$ cat config.mk
export PLATFORM = ihp-sg13g2
export DESIGN_NAME = ternary_result_decoder
export DESIGN_NICKNAME = d
export VERILOG_FILES = /design/src/rtl/ternary_result_decoder.sv
export SDC_FILE = /design/constraint.sdc
export NUM_CORES = 1
export LEC_CHECK = 0
export BUFFER_PORTS_ARGS = -buffer_cell sg13g2_buf_4
export CAP_MARGIN = 30
export CORE_UTILIZATION = 52
export CTS_CLUSTER_SIZE = 8
export DETAILED_ROUTE_END_ITERATION = 8
export HOLD_SLACK_MARGIN = 0.15
export PLACE_DENSITY_LB_ADDON = 0.08
export SLEW_MARGIN = 20
export SYNTH_ARGS = -nofsm -noshare
export SYNTH_HDL_FRONTEND = slang
export SYNTH_SLANG_ARGS = --single-unit
$ cat constraint.sdc
create_clock -name clk -period 1.3 [get_ports clk]
set_input_delay 0.26 -clock clk [delete_from_list [all_inputs] [get_ports clk]]
set_output_delay 0.26 -clock clk [all_outputs]
set_load 0.1 [all_outputs]
$ cat src/rtl/ternary_result_decoder.sv
// Serial 3's-complement BCT to sign-and-magnitude decoder, one trit per clock, LSB first.
// Define TERN_DEC_BINARY_EN to build the binary magnitude path; otherwise mag_bin is tied to 0.
module ternary_result_decoder #(
   parameter int TRITS = 3,
   parameter int BIN_W = 5
) (
   input  logic               clk,
   input  logic               reset,
   input  logic               in_valid,
   output logic               in_ready,
   input  logic [2*TRITS-1:0] sum_in,
   input  logic               ovf_in,
   output logic               out_valid,
   input  logic               out_ready,
   output logic               sign_out,
   output logic [2*TRITS-1:0] mag_out,
   output logic [BIN_W-1:0]   mag_bin,
   output logic               ovf_out,
   output logic               err_out
);

   localparam int IDX_W = (TRITS > 1) ? $clog2(TRITS) : 1;
   localparam logic [IDX_W-1:0] LAST_IDX = IDX_W'(TRITS - 1);

   typedef enum logic [1:0] {
      IDLE,
      CONV,
      DONE
   } stateType;

   stateType           state;
   stateType           stateNext;
   logic [2*TRITS-1:0] capWord;
   logic [IDX_W-1:0]   idx;
   logic               carry;
   logic               carryNext;
   logic [1:0]         curTrit;
   logic [1:0]         outTrit;
   logic [2:0]         negSum;
   logic               capNeg;
   logic               lastTrit;
   logic               illegal;
   logic               capture;

   assign in_ready = (state == IDLE);
   assign out_valid = (state == DONE);
   assign capture = in_ready && in_valid;
   assign capNeg = (sum_in[2*TRITS-1 -: 2] == 2'b10);
   assign lastTrit = (idx == LAST_IDX);

   always_ff @(posedge clk) begin
      if (reset) state <= IDLE;
      else       state <= stateNext;
   end

   always_comb begin
      // NOTE: every combinational output gets a default first so no path can infer a latch.
      stateNext = state;
      case (state)
         IDLE:    if (in_valid) stateNext = CONV;
         CONV:    if (lastTrit) stateNext = DONE;
         DONE:    if (out_ready) stateNext = IDLE;
         default: stateNext = IDLE;
      endcase
   end

   // Negative words are complemented digit by digit (2-d) with an initial +1 rippling up as carry.
   always_comb begin
      curTrit = capWord[{idx, 1'b0} +: 2];
      negSum = 3'd2 - {1'b0, curTrit} + {2'b00, carry};
      outTrit = curTrit;
      carryNext = 1'b0;
      if (sign_out) begin
         if (negSum >= 3'd3) begin
            outTrit = 2'(negSum - 3'd3);
            carryNext = 1'b1;
         end else begin
            outTrit = negSum[1:0];
         end
      end
   end

   always_comb begin
      illegal = 1'b0;
      for (int i = 0; i < TRITS; i++) begin
         if (capWord[2*i +: 2] == 2'b11) illegal = 1'b1;
      end
   end

   always_ff @(posedge clk) begin
      // NOTE: clocked state uses non-blocking assignments so every register samples pre-edge values.
      if (reset) begin
         capWord <= '0;
         idx <= '0;
         carry <= 1'b0;
         sign_out <= 1'b0;
         mag_out <= '0;
         ovf_out <= 1'b0;
         err_out <= 1'b0;
      end else begin
         case (state)
            IDLE: begin
               if (capture) begin
                  capWord <= sum_in;
                  ovf_out <= ovf_in;
                  sign_out <= capNeg;
                  carry <= capNeg;
                  mag_out <= '0;
                  idx <= '0;
                  err_out <= 1'b0;
               end
            end
            CONV: begin
               mag_out[{idx, 1'b0} +: 2] <= outTrit;
               carry <= carryNext;
               idx <= idx + 1'b1;
               if (lastTrit && illegal) begin
                  err_out <= 1'b1;
                  sign_out <= 1'b0;
                  mag_out <= '0;
               end
            end
            default: ;
         endcase
      end
   end

`ifdef TERN_DEC_BINARY_EN
   logic [BIN_W-1:0] weight;
   logic [BIN_W-1:0] binAcc;

   always_ff @(posedge clk) begin
      if (reset) begin
         weight <= '0;
         binAcc <= '0;
      end else begin
         case (state)
            IDLE: begin
               if (capture) begin
                  weight <= BIN_W'(1);
                  binAcc <= '0;
               end
            end
            CONV: begin
               weight <= weight + {weight[BIN_W-2:0], 1'b0};
               if (lastTrit && illegal) binAcc <= '0;
               else                     binAcc <= binAcc + BIN_W'(outTrit) * weight;
            end
            default: ;
         endcase
      end
   end

   assign mag_bin = binAcc;
`else
   assign mag_bin = '0;
`endif

endmodule

======== Yosys cells after proc, flatten, opt, wreduce, memory -nomap -nowiden ========
Cells that the tools add are included.
word-level totals
  word-level logic and storage cells ...... 61
  output and inout bits ................... 16
  bits in registers ....................... 20
  input port bits ......................... 11
operators by class
  order comparisons ....................... 1
  $add $sub $neg .......................... 5
  shift operators ......................... 3
  reduce and logical (&&, ||, !) cells .... 8
  equality and inequality tests ........... 12
  muxes and demuxes ....................... 24
operators by type and width
  cell                     number
  $eq A2 B2 Y1 const B     6
  $mux W2                  6
  $mux W6                  2
  $pmux W6 S2              1
  $mux W1                  9
  $bwmux W6                1
  $ne A2 B2 Y1 const B     3
  $pmux W1 S2              3
  $pmux W2 S3              1
  $reduce_and A3 Y1        2
  $shift A2 B5 Y6 const A  1
  $shiftx A2 B5 Y6         1
  $shiftx A6 B4 Y2         1
  $neg A3 Y5               1
  $ne A2 B1 Y1 const B     2
  $pmux W2 S2              1
  $reduce_and A2 Y1        2
  $add A3 B1 Y3            1
  $ge A3 B2 Y1 const B     1
  $sub A2 B2 Y3 const A    1
  $add A2 B1 Y2 const B    1
  $eq A2 B1 Y1 const B     1
  $logic_and A1 B1 Y1      2
  $logic_not A2 Y1         1
  2 further kinds          2

======== Depth between registers and ports, before layout ========
Gate-level depths: netlist (run 1).
  depth in word-level cells ............... 10
  depth in mapped cells ................... 7
  gate-level depth less buffers ........... 5

======== Worst setup path before layout (run 1) ========
No wires, ideal clock.
  path kind ............................... register to register
  from .................................... reg state[0]
  to ...................................... reg err_out
  arrival time ............................ 1.497 ns
  path slack .............................. -0.328 ns
  buffers on the path ..................... 0
  stages on the path, launching flop included .. 6
  required time ........................... 1.169 ns
  cells stage by stage .................... dfrbpq_1 -> nor2_1 -> a22oi_1 -> nand2b_2 -> nor2b_1 -> nor3_1
between the ends
  cells in the longest elaborated chain, start to end .. 4
  elaborated cells between the ends (all ways) .. 8
RTL lines
  item                         line  source
  start: declaration           31    stateType state;
  start signal: assignment     53    else state <= stateNext;
  $logic_not A2 Y1 *           45    assign in_ready = (state == IDLE);
  net in_ready                 10    output logic in_ready,
  $logic_and A1 B1 Y1          47    assign capture = in_ready && in_valid;
  $ne A2 B1 Y1 (no line)       n/a
  $reduce_and A3 Y1 (no line)  n/a
  end signal: assignment       99    err_out <= 1'b0;
  end signal: assignment       110   err_out <= 1'b0;
  end signal: assignment       118   err_out <= 1'b1;
  end: declaration             19    output logic err_out
Mark *: on every way through the listed nets, which the timed path passes. The rest lies on a longest branch.
A chain may end at the register's enable or synchronous reset.

======== Final worst setup path (run 1) ========
  from .................................... reg idx[1]
  to ...................................... reg mag_out[0]
between the ends
  cells in the longest elaborated chain, start to end .. 10
  elaborated cells between the ends (all ways) .. 15
RTL lines
  item                                                  line    source
  start: declaration                                    34      logic [IDX_W-1:0] idx;
  start signal: assignment                              116     idx <= idx + 1'b1;
  $shiftx A6 B4 Y2                                      69      curTrit = capWord[{idx, 1'b0} +: 2];
  $sub A2 B2 Y3                                         70      negSum = 3'd2 - {1'b0, curTrit} + {2'b00, carry};
  $add A3 B1 Y3                                         70
  $ge A3 B2 Y1 / $sub A2 B2 Y2 (equally long branches)  74, 75
  $mux W2                                               74      if (negSum >= 3'd3) begin
  $mux W2                                               73      if (sign_out) begin
  $shiftx A2 B5 Y6                                      114     mag_out[{idx, 1'b0} +: 2] <= outTrit;
  $bwmux W6                                             114
  $mux W6 *                                             117     if (lastTrit && illegal) begin
  $pmux W6 S2 *                                         101     case (state)
  end signal: indexed assignment                        114
  end: declaration                                      16      output logic [2*TRITS-1:0] mag_out,
Mark *: on every way between the ends. The rest lies on a longest branch, timed or not.

==> results of run 1 <==
final cells by class:
class | count | area (um^2)
Inverter | 9 | 50.8
Tie cell | 25 | 181
Timing Repair Buffer | 29 | 363
Fill cell | 206 | 1270
Clock buffer | 5 | 45.4
Multi-Input combinational cell | 103 | 969
Sequential cell | 20 | 980
registers in the layout (all words and copies together), names as in the netlist:
name,flops
capWord,6
ovf_out,1
carry,1
idx,2
sign_out,1
state,2
err_out,1
mag_out,6
worst paths after layout:
kind	start	to	slack (ns)	cells past startpoint
worst max register to register	idx[1]$_SDFFE_PP0P_	mag_out[0]$_SDFFE_PP0P_	0.17	5
worst min register to register	mag_out[4]$_SDFFE_PP0P_	mag_out[4]$_SDFFE_PP0P_	0.29	2
worst min-delay path	sum_in[3]	capWord[3]$_SDFFE_PP0P_	0.23	3
worst max-delay path	idx[1]$_SDFFE_PP0P_	mag_out[0]$_SDFFE_PP0P_	0.17	5
cell usage in the layout, fill, tap and decap left out, types with 7 or more instances in the layout:
master,synthesis,final
a21oi_1,15,15
a22oi_1,10,10
buf_1,8,8
buf_4,1,21
dfrbpq_1,20,20
inv_1,8,8
nand2_1,26,26
nor2_1,10,8
nor2b_1,7,7
o21ai_1,8,8
tiehi,1,20
stage by stage:
step | util | instances | hold slack (ns) | instance area (um^2)
floorplan | - | 168 | 0.286 | 2320
finish | 0.671 | 191 | 0.227 | 2590
global route | 0.671 | 191 | 0.193 | 2590
detailed placement | 0.659 | 186 | 0.286 | 2540
global placement | 0.659 | 186 | 0.293 | 2540
CTS | 0.671 | 191 | 0.224 | 2590
kinds of logic after synthesis:
kind of cell | share of synthesized area
muxes | 0.0338
xor gates and xnor gates | 0.00676
and+or+nand+nor | 0.248
other | 0.00676
buffers and inverters | 0.0895
DFF | 0.456
AOI/OAI and AO/OA | 0.159
power by group through the flow:
| stage | combinational, W | clock [W] | sequential [W] |
|---|---|---|---|
| 3_5_place_dp | 0.000197 | 0 | 0.000886 |
| 4_1_cts | 0.000198 | 0.000208 | 0.000872 |
| 3_3_place_gp | 0.000194 | 0 | 0.000885 |
| 5_1_grt | 0.000219 | 0.000240 | 0.000872 |
| 6_report | 0.000201 | 0.000204 | 0.000872 |
| 2_1_floorplan | 0.000137 | 0 | 0.000904 |
synth_stat cells:
cell / count / area share
o21ai_1: 8 / 0.034
mux2_1: 4 / 0.034
nand3b_1: 1 / 0.0059
tiehi: 1 / 0.0034
and2_1: 2 / 0.0084
nand2_1: 26 / 0.088
buf_4: 1 / 0.0068
buf_16: 1 / 0.021
inv_2: 1 / 0.0034
nor4_1: 1 / 0.0051
a21o_1: 2 / 0.012
nand3_1: 5 / 0.021
a22oi_1: 10 / 0.051
nor2b_2: 3 / 0.018
buf_8: 1 / 0.011
dfrbpq_1: 20 / 0.46
a21oi_1: 15 / 0.063
nand2b_2: 1 / 0.0068
inv_1: 8 / 0.020
nand2b_1: 1 / 0.0042
tielo: 1 / 0.0034
nor2_1: 10 / 0.034
xnor2_1: 1 / 0.0068
nor3_1: 4 / 0.017
nand4_1: 2 / 0.010
buf_1: 8 / 0.027
nor2b_1: 7 / 0.030
worst max-delay path, cell delays in order, from the launching register on:
cell      delay, ns
dfrbpq_1       0.25
mux2_1         0.19
mux2_1         0.21
o21ai_1        0.12
o21ai_1        0.12
o21ai_1        0.11
metal layers:
layer	vias up	part of all wire
Metal1	566	-
Metal2	454	0.51
Metal3	21	0.46
Metal4	0	0.029
Metal5	-	0
==> summary.txt, run 1 <==
STA
  – Number of failing hold endpoints at the final stage: 0
  – Max-fanout violation count: 0
  – Normalized max-slew margin: 0.917
  – Total count of max-transition violations in the final report: 0
  – Post-route fraction of the period consumed by the critical path: 0.867
  – Setup tns final: 0 ns
  – Worst-case clock skew: 0.00510 ns
  – Smallest setup slack after layout: roughly 0.17 ns
  – Peak Freq: between 800 and 900 MHz
  – Time the final worst path needs with I/O delays and setup: 1.13 ns
  – Setup repair after global routing missed its margin: no
  – Final Setup Violations: 0
  – Tightest Pin Transition: ~0.21 ns

Clocking
  – Total CTS buffers: 5
  – CTS tree: built
  – Maximum level of the CTS H-tree: 2
  – Setup Buffers After CTS: 0
  – TritonCTS Sinks: 20
  – Number of gates given a new drive strength after cts: 0
  – Hold Buf Count CTS: 0
  – Clock root cell: buf_2
  – Clock-pin slew on the worst setup and hold paths: ~0.060 ns
  – Clock network latency to the later pin of the worst-skew pair: ~0.19 ns
  – Buffer levels on the longest clock path: 2

Power
  – Switching power total: around 0.00028 W
  – Static power due to leakage: around 89 nW
  – Clock network fraction of total power: 0.160
  – Fraction of power spent switching nets: 0.218
  – Pint: about 0.001 W
  – Pwr per Cell Area: 493 mW/mm^2
  – Total power of the final layout: 0.00128 W
  – Max VDD drop: 5810 uV
  – Share of power burned in registers: 0.683
  – Logic gate share of total power: 0.157

Critical path
  – Worst Path Max Fanout: 8
  – Critical Path End Type: flip-flop
  – Kind of start point of the critical path: flip-flop
  – Worst Path Required: 1.36 ns
  – CP arrival: around 1.2 ns
  – Type of the worst setup path: reg -> reg

Run
  – Max cap viols: 0

Synthesis
  – Number of different library cells in the post-synthesis netlist: 27
  – Mean cell area of the mapped netlist: between 10 and 15 um^2
  – Proportion of synthesized chip area in sequential cells: 0.456
  – Synthesized flop and latch total: 20
  – Netlist Area Pre-Place: roughly 0.0021 mm^2
  – Yosys warns: 1
  – Cell count after synthesis: ~150

Global routing
  – Routing usage on Metal3: 0.0977
  – Peak-usage layer in the global routing report: Metal2
  – First-pass GRT wire length: ~6.4 mm
  – Metal4 layer usage reported by global route: 0.00102
  – GRT Metal2 Usage: 0.150
  – Number of antenna violations at the first check in global routing: 0
  – Maximum number of pins on one net before global-route repair: 9
  – Number of global-route vias before repair: between 1k and 1.5k
  – Total global routing track utilization: 0.0607
  – Total overflow reported by the global router: 0

Floorplanning
  – Initial standard-cell utilization of the core: 0.556
  – Number of primary I/O pins: 27
  – Number of tapcells: 0
  – Vertical die dimension: between 90 and 100 um
  – FP Rows: 16
  – Die Width: between 90 and 100 um
  – Area enclosed by the die boundary: around 0.0099 mm^2
  – Standard cell core area: roughly 0.0039 mm^2

Layout
  – Antenna Diode Count: 0
  – Share of final-layout standard cells stronger than drive strength 1: 0.173
  – Number of nets in the layout: 204
  – Layout Area Growth over Synthesis: 20.5%

Placement
  – IO buf count: 21
  – HPWL reported at the end of detailed placement: about 3 mm
  – Post-place setup slack: between 0.15 and 0.2 ns
  – Weighted congestion at the end of routability-driven global placement: between 0.4 and 0.5

Drt
  – Iteration-0 DRC Markers: 84
  – Routed wire length on Metal4: 109 um
  – DR vias: approximately 1.0k
  – Number of DRC violations after detailed routing: 0
  – Routed wire length: roughly 3.8 mm
  – Number of vias per cell after detailed routing: 5.45
  – Number of iterations in the first detailed-routing pass: 4
  – Avg WL per Cell: about 20 um
  – Post-detailed-route count of antenna-violating nets: 0
  – WL Metal2: between 1.5 and 2 mm
  – Wire length on Metal3: ~1.7 mm

Worst hold path
  – HP Class: in -> reg

Status
  – Outcome: finished, final reports clean
(Power assumes the default switching activity.)
==> run 2: changes to the inputs <==
- CELL_PAD_IN_SITES_DETAIL_PLACEMENT: default -> 1
- CELL_PAD_IN_SITES_GLOBAL_PLACEMENT: default -> 1
- CORE_UTILIZATION: 52 -> 42
==> summary.txt, run 2 (same netlist as run 1, synthesis figures left out) <==
Critical path
  – Worst Path Max Fanout: 7 (-1)
  – Crit path buf inv count: 1 (+1)
  – Kind of start point of the critical path: flip-flop
  – Type of the worst setup path: reg -> reg
  – R2r startpoint: idx[1]$_SDFFE_PP0P_
  – Delay of the slowest cell on the worst path: 0.25 ns (about the same)
  – Critical Path End Type: flip-flop
  – Critical path's top delay family: multiplexers
  – CP arrival: 1.20 ns (about the same)
  – CP startpoint: idx[1]$_SDFFE_PP0P_
  – Slowest cell on crit path: dfrbpq_1
  – Top cell by count, worst path: mux2_1
  – Worst Path Required: 1.37 ns (about the same)
  – Chain of cells forming the critical path: mux2_1 -> mux2_1 -> buf_1 -> nor3_1 -> nand2_1 -> a21oi_1

Global routing
  – First-pass GRT wire length: 7.44 mm (+16%)
  – Number of global-route vias before repair: 1144 (+2.1%)
  – Number of antenna violations at the first check in global routing: 0 (unchanged)
  – Total overflow reported by the global router: 0 (unchanged)
  – Total global routing track utilization: 0.0614 (+0.000760)
  – Maximum number of pins on one net before global-route repair: 9 (unchanged)

Status
  – Outcome: finished, final reports clean

Placement
  – Weighted congestion at the end of routability-driven global placement: 0.477 (-4.3%)
  – HPWL reported at the end of detailed placement: 3.61 mm (+20%)
  – Post-place setup slack: 0.183 ns (-0.0165 ns)
  – IO buf count: 21 (unchanged)
  – Post-place instance area: 0.00254 mm^2 (unchanged)

Clocking
  – Buffer levels on the longest clock path: 2 (unchanged)
  – Number of gates given a new drive strength after cts: 0 (unchanged)
  – Total CTS buffers: 5 (unchanged)
  – Clock root cell: buf_4
  – Hold Buf Count CTS: 0 (unchanged)
  – Maximum level of the CTS H-tree: 2 (unchanged)
  – Clock network latency to the later pin of the worst-skew pair: 0.19 ns (about the same)
  – Setup Buffers After CTS: 0 (unchanged)
  – Clock-pin slew on the worst setup and hold paths: 0.04 ns (-0.02 ns)
  – CTS tree: built
  – TritonCTS Sinks: 20 (unchanged)

Floorplanning
  – Initial standard-cell utilization of the core: 0.444 (-0.112)
  – FP Rows: 18 (+2)
  – Vertical die dimension: 107 um (+7.3%)
  – Number of primary I/O pins: 27 (unchanged)
  – Standard cell core area: 0.00483 mm^2 (+25%)
  – Area enclosed by the die boundary: 0.0113 mm^2 (+15%)
  – Die Width: 107 um (+7.3%)
  – Number of tapcells: 0 (unchanged)

Power
  – Pwr per Cell Area: 521 mW/mm^2 (+5.7%)
  – Max VDD drop: 3700 uV (-36%)
  – Clock network fraction of total power: 0.207 (+0.047)
  – Switching power total: 0.000297 W (+6.5%)
  – Logic gate share of total power: 0.149 (-0.008)
  – Pint: 0.00107 W (+6.9%)
  – Share of power burned in registers: 0.643 (-0.040)
  – Static power due to leakage: 132 nW (+48%)
  – Fraction of power spent switching nets: 0.218 (-0.000699)

STA
  – Total count of max-transition violations in the final report: 0 (unchanged)
  – Worst-case clock skew: 0.00449 ns (-0.000609 ns)
  – Final Setup Violations: 0 (unchanged)
  – Smallest setup slack after layout: 0.168 ns (-0.00547 ns)
  – Peak Freq: 883 MHz (-0.48%)
  – Max-fanout violation count: 0 (unchanged)
  – Normalized max-slew margin: 0.911 (-0.00546)
  – Post-route fraction of the period consumed by the critical path: 0.871 (+0.00421)
  – Time the final worst path needs with I/O delays and setup: 1.13 ns (+0.00547 ns)
  – Number of failing hold endpoints at the final stage: 0 (unchanged)
  – Tightest Pin Transition: 0.223 ns (+0.0137 ns)
  – Setup repair after global routing missed its margin: no
  – Setup tns final: 0 ns (unchanged)

Drt
  – Routed wire length: 4.46 mm (+19%)
  – Avg WL per Cell: 23.3 um (+19%)
  – Number of vias per cell after detailed routing: 5.48 (+0.58%)
  – Post-detailed-route count of antenna-violating nets: 0 (unchanged)
  – DR vias: 1047 (+0.58%)
  – Number of iterations in the first detailed-routing pass: 4 (unchanged)
  – Iteration-0 DRC Markers: 95 (+13%)
  – Number of DRC violations after detailed routing: 0 (unchanged)

Layout
  – Number of nets in the layout: 204 (unchanged)
  – Leading registers by flop count: capWord x6, mag_out x6
  – Commonest cells after routing, fill and taps aside: 26 x nand2_1, 26 x buf_4, 20 x dfrbpq_1, 20 x tiehi, 15 x a21oi_1
  – Non-Filler Cell Area, Final: 0.00262 mm^2 (+1.1%)
  – Share of final-layout standard cells stronger than drive strength 1: 0.173 (unchanged)
  – Fillers: 342 (+66%)
  – Antenna Diode Count: 0 (unchanged)
  – Layout Area Growth over Synthesis: 21.8%

Worst hold path
  – HP Class: in -> reg
  – Worst hold path startpoint: reset

Run
  – Max cap viols: 0 (unchanged)
## run 2: power groups by stage
stage	clock, W	sequential, W	combinational [W]
floorplan	0	0.000904	0.000137
global placement	0	0.000886	0.000196
detailed placement	0	0.000887	0.000202
CTS	0.000292	0.000877	0.000204
global route	0.000318	0.000879	0.000222
finish	0.000282	0.000877	0.000204
## run 2: routing by layer
metal	share of wire	global-route usage	routed length (um)	vias up
Metal5	0	0	0	-
Metal4	0.029	0	130	0
Metal3	0.41	0.0873	1820	19
Metal2	0.56	0.168	2500	461
Metal1	-	-	-	567
## run 2: worst paths after layout
| path | endpoint | slack (ns) | cells past startpoint |
|---|---|---|---|
| max | mag_out[3]$_SDFFE_PP0P_ | 0.17 | 6 |
| min | idx[0]$_SDFFE_PP0P_ | 0.23 | 2 |
| max reg2reg | mag_out[3]$_SDFFE_PP0P_ | 0.17 | 6 |
| min reg2reg | mag_out[4]$_SDFFE_PP0P_ | 0.29 | 2 |
## run 2: area by class of cell
cell class	count	area, um^2	area share
Sequential cell	20	980	0.374
Multi-Input combinational cell	103	969	0.370
Timing Repair Buffer	29	363	0.139
Tie cell	25	181	0.0693
Clock buffer	5	72.6	0.0277
Inverter	9	50.8	0.0194
## run 2: worst reg2reg max path, delay by kind of cell, from the launching register on
kind,cells,stage delay (ns)
compound gates,1,0.07
buf+inv,1,0.13
flops,1,0.25
mux,2,0.39
simple gates,2,0.18
## run 2: through the flow
step | utilization | instances | hold slack (ns) | power, W
after floorplan | - | 168 | 0.286 | 0.00104
after global placement | 0.526 | 186 | 0.282 | 0.00108
after detailed placement | 0.526 | 186 | 0.287 | 0.00109
after CTS | 0.541 | 191 | 0.225 | 0.00137
after global routing | 0.541 | 191 | 0.219 | 0.00142
final | 0.541 | 191 | 0.228 | 0.00136
==> run 3: changes to the inputs <==
- PLACE_DENSITY_LB_ADDON: 0.08 -> 0.15
- SKIP_CTS_REPAIR_TIMING: default -> 1
==> summary.txt, run 3 (same netlist as run 1, synthesis figures left out) <==
Status
  – Outcome: finished, final reports clean

Floorplanning
  – Number of tapcells: 0 (unchanged)
  – Die Width: 107 um (unchanged)
  – Area enclosed by the die boundary: 0.0113 mm^2 (unchanged)
  – Standard cell core area: 0.00483 mm^2 (unchanged)
  – Number of primary I/O pins: 27 (unchanged)
  – Vertical die dimension: 107 um (unchanged)
  – Initial standard-cell utilization of the core: 0.444 (unchanged)
  – FP Rows: 18 (unchanged)

Layout
  – Utilization of the core after routing: 0.541 (unchanged)
  – Number of nets in the layout: 204 (unchanged)
  – Antenna Diode Count: 0 (unchanged)
  – Layout Area Growth over Synthesis: 21.8% (unchanged)
  – Share of final-layout standard cells stronger than drive strength 1: 0.173 (unchanged)
  – Leading registers by flop count: capWord x6, mag_out x6
  – Commonest cells after routing, fill and taps aside: 26 x nand2_1, 26 x buf_4, 20 x dfrbpq_1, 20 x tiehi, 15 x a21oi_1

Clocking
  – Clock-pin slew on the worst setup and hold paths: 0.04 ns (about the same)
  – Clock root cell: buf_4
  – Buffer levels on the longest clock path: 2 (unchanged)
  – Clock network latency to the later pin of the worst-skew pair: 0.19 ns (about the same)
  – Maximum level of the CTS H-tree: 2 (unchanged)
  – Total CTS buffers: 5 (unchanged)
  – CTS tree: built
  – TritonCTS Sinks: 20 (unchanged)

Power
  – Pwr per Cell Area: 519 mW/mm^2 (-0.43%)
  – Static power due to leakage: 127 nW (-4.2%)
  – Max VDD drop: 4560 uV (+23%)

STA
  – Max-fanout violation count: 0 (unchanged)
  – Tightest Pin Transition: 0.230 ns (+0.00780 ns)
  – Number of failing hold endpoints at the final stage: 0 (unchanged)
  – Normalized max-slew margin: 0.908 (-0.00311)
  – Post-route fraction of the period consumed by the critical path: 0.907 (+0.0366)
  – Setup repair after global routing missed its margin: no
  – Final Setup Violations: 0 (unchanged)
  – Total count of max-transition violations in the final report: 0 (unchanged)
  – Setup tns final: 0 ns (unchanged)
  – Time the final worst path needs with I/O delays and setup: 1.18 ns (+0.0476 ns)
  – Peak Freq: 848 MHz (-4.0%)
  – Worst-case clock skew: 0.00379 ns (-0.000700 ns)

Critical path
  – Worst Path Max Fanout: 6 (-1)
  – Slack of the worst reg-to-reg path: 0.12 ns (-0.05 ns)
  – Worst Path Required: 1.37 ns (about the same)
  – Type of the worst setup path: reg -> reg
  – Critical Path End Type: flip-flop
  – Kind of start point of the critical path: flip-flop
  – CP arrival: 1.24 ns (+0.04 ns)

Drt
  – Top layer used by detailed routing: Metal4
  – DR vias: 1035 (-1.1%)
  – Post-detailed-route count of antenna-violating nets: 0 (unchanged)
  – Number of DRC violations after detailed routing: 0 (unchanged)
  – Number of iterations in the first detailed-routing pass: 4 (unchanged)
  – Avg WL per Cell: 22.9 um (-1.9%)
  – Routed wire length on Metal4: 37 um (-72%)
  – Iteration-0 DRC Markers: 41 (-57%)
  – Wire length on Metal3: 1.79 mm (-2.0%)
  – WL Metal2: 2.55 mm (+1.8%)
  – Number of vias per cell after detailed routing: 5.42 (-1.1%)
  – Routed wire length: 4.37 mm (-1.9%)

Global routing
  – Number of antenna violations at the first check in global routing: 0 (unchanged)
  – First-pass GRT wire length: 6.87 mm (-7.7%)
  – Total global routing track utilization: 0.0573 (-0.00413)
  – Maximum number of pins on one net before global-route repair: 9 (unchanged)
  – Total overflow reported by the global router: 0 (unchanged)
  – Number of global-route vias before repair: 1077 (-5.9%)

Worst hold path
  – HP Class: in -> reg

Run
  – Max cap viols: 0 (unchanged)

Placement
  – IO buf count: 21 (unchanged)
  – HPWL reported at the end of detailed placement: 3.59 mm (-0.56%)
  – Weighted congestion at the end of routability-driven global placement: 0.490 (+2.7%)
==> run 3: cell counts in the layout (fill, tap and decap cells not counted) <==
No cell type changed its count.
==> run 3: worst paths after layout <==
kind,to,cells past startpoint,startpoint
worst max-delay path,mag_out[5]$_SDFFE_PP0P_,6,idx[1]$_SDFFE_PP0P_
worst min-delay path,ovf_out$_SDFFE_PP0P_,3,ovf_in
worst max register to register,mag_out[5]$_SDFFE_PP0P_,6,idx[1]$_SDFFE_PP0P_
worst min register to register,mag_out[4]$_SDFFE_PP0P_,2,mag_out[4]$_SDFFE_PP0P_
==> run 3: final cells by class <==
type                    instances  area [um^2]
tie cells                      25          181
fillers                       364         2220
inverters                       9         50.8
multi-input cells             103          969
flip-flops and latches         20          980
repair buffers                 29          363
clock buffers                   5         72.6
==> run 3: metal layers <==
| layer | vias up | global-route usage |
|---|---|---|
| Metal5 | - | 0 |
| Metal4 | 0 | 0 |
| Metal3 | 6 | 0.0834 |
| Metal2 | 461 | 0.155 |
| Metal1 | 568 | - |
==> run 3: critical path: stages, from the launching register on <==
cell,delay (ns)
dfrbpq_1,0.25
mux2_1,0.19
mux2_1,0.16
buf_1,0.15
nor4_1,0.16
nand2_1,0.09
a21oi_1,0.07
==> run 3: power breakdown <==
group          switching, W  total (W)  internal, W
combinational      0.000139   0.000204    0.0000647
sequential        0.0000163   0.000876     0.000860
clock              0.000136   0.000277     0.000141
total              0.000291    0.00136      0.00107
==> run 3: metrics by stage <==
step | cells | cell area (um^2) | setup WS [ns] | power, W | hold WS [ns]
floorplan | 168 | 2320 | 0.0469 | 0.00104 | 0.286
global placement | 186 | 2540 | 0.201 | 0.00108 | 0.280
detailed placement | 186 | 2540 | 0.146 | 0.00109 | 0.288
CTS | 191 | 2620 | 0.118 | 0.00137 | 0.235
global route | 191 | 2620 | 0.0222 | 0.00141 | 0.231
finish | 191 | 2620 | 0.120 | 0.00136 | 0.237
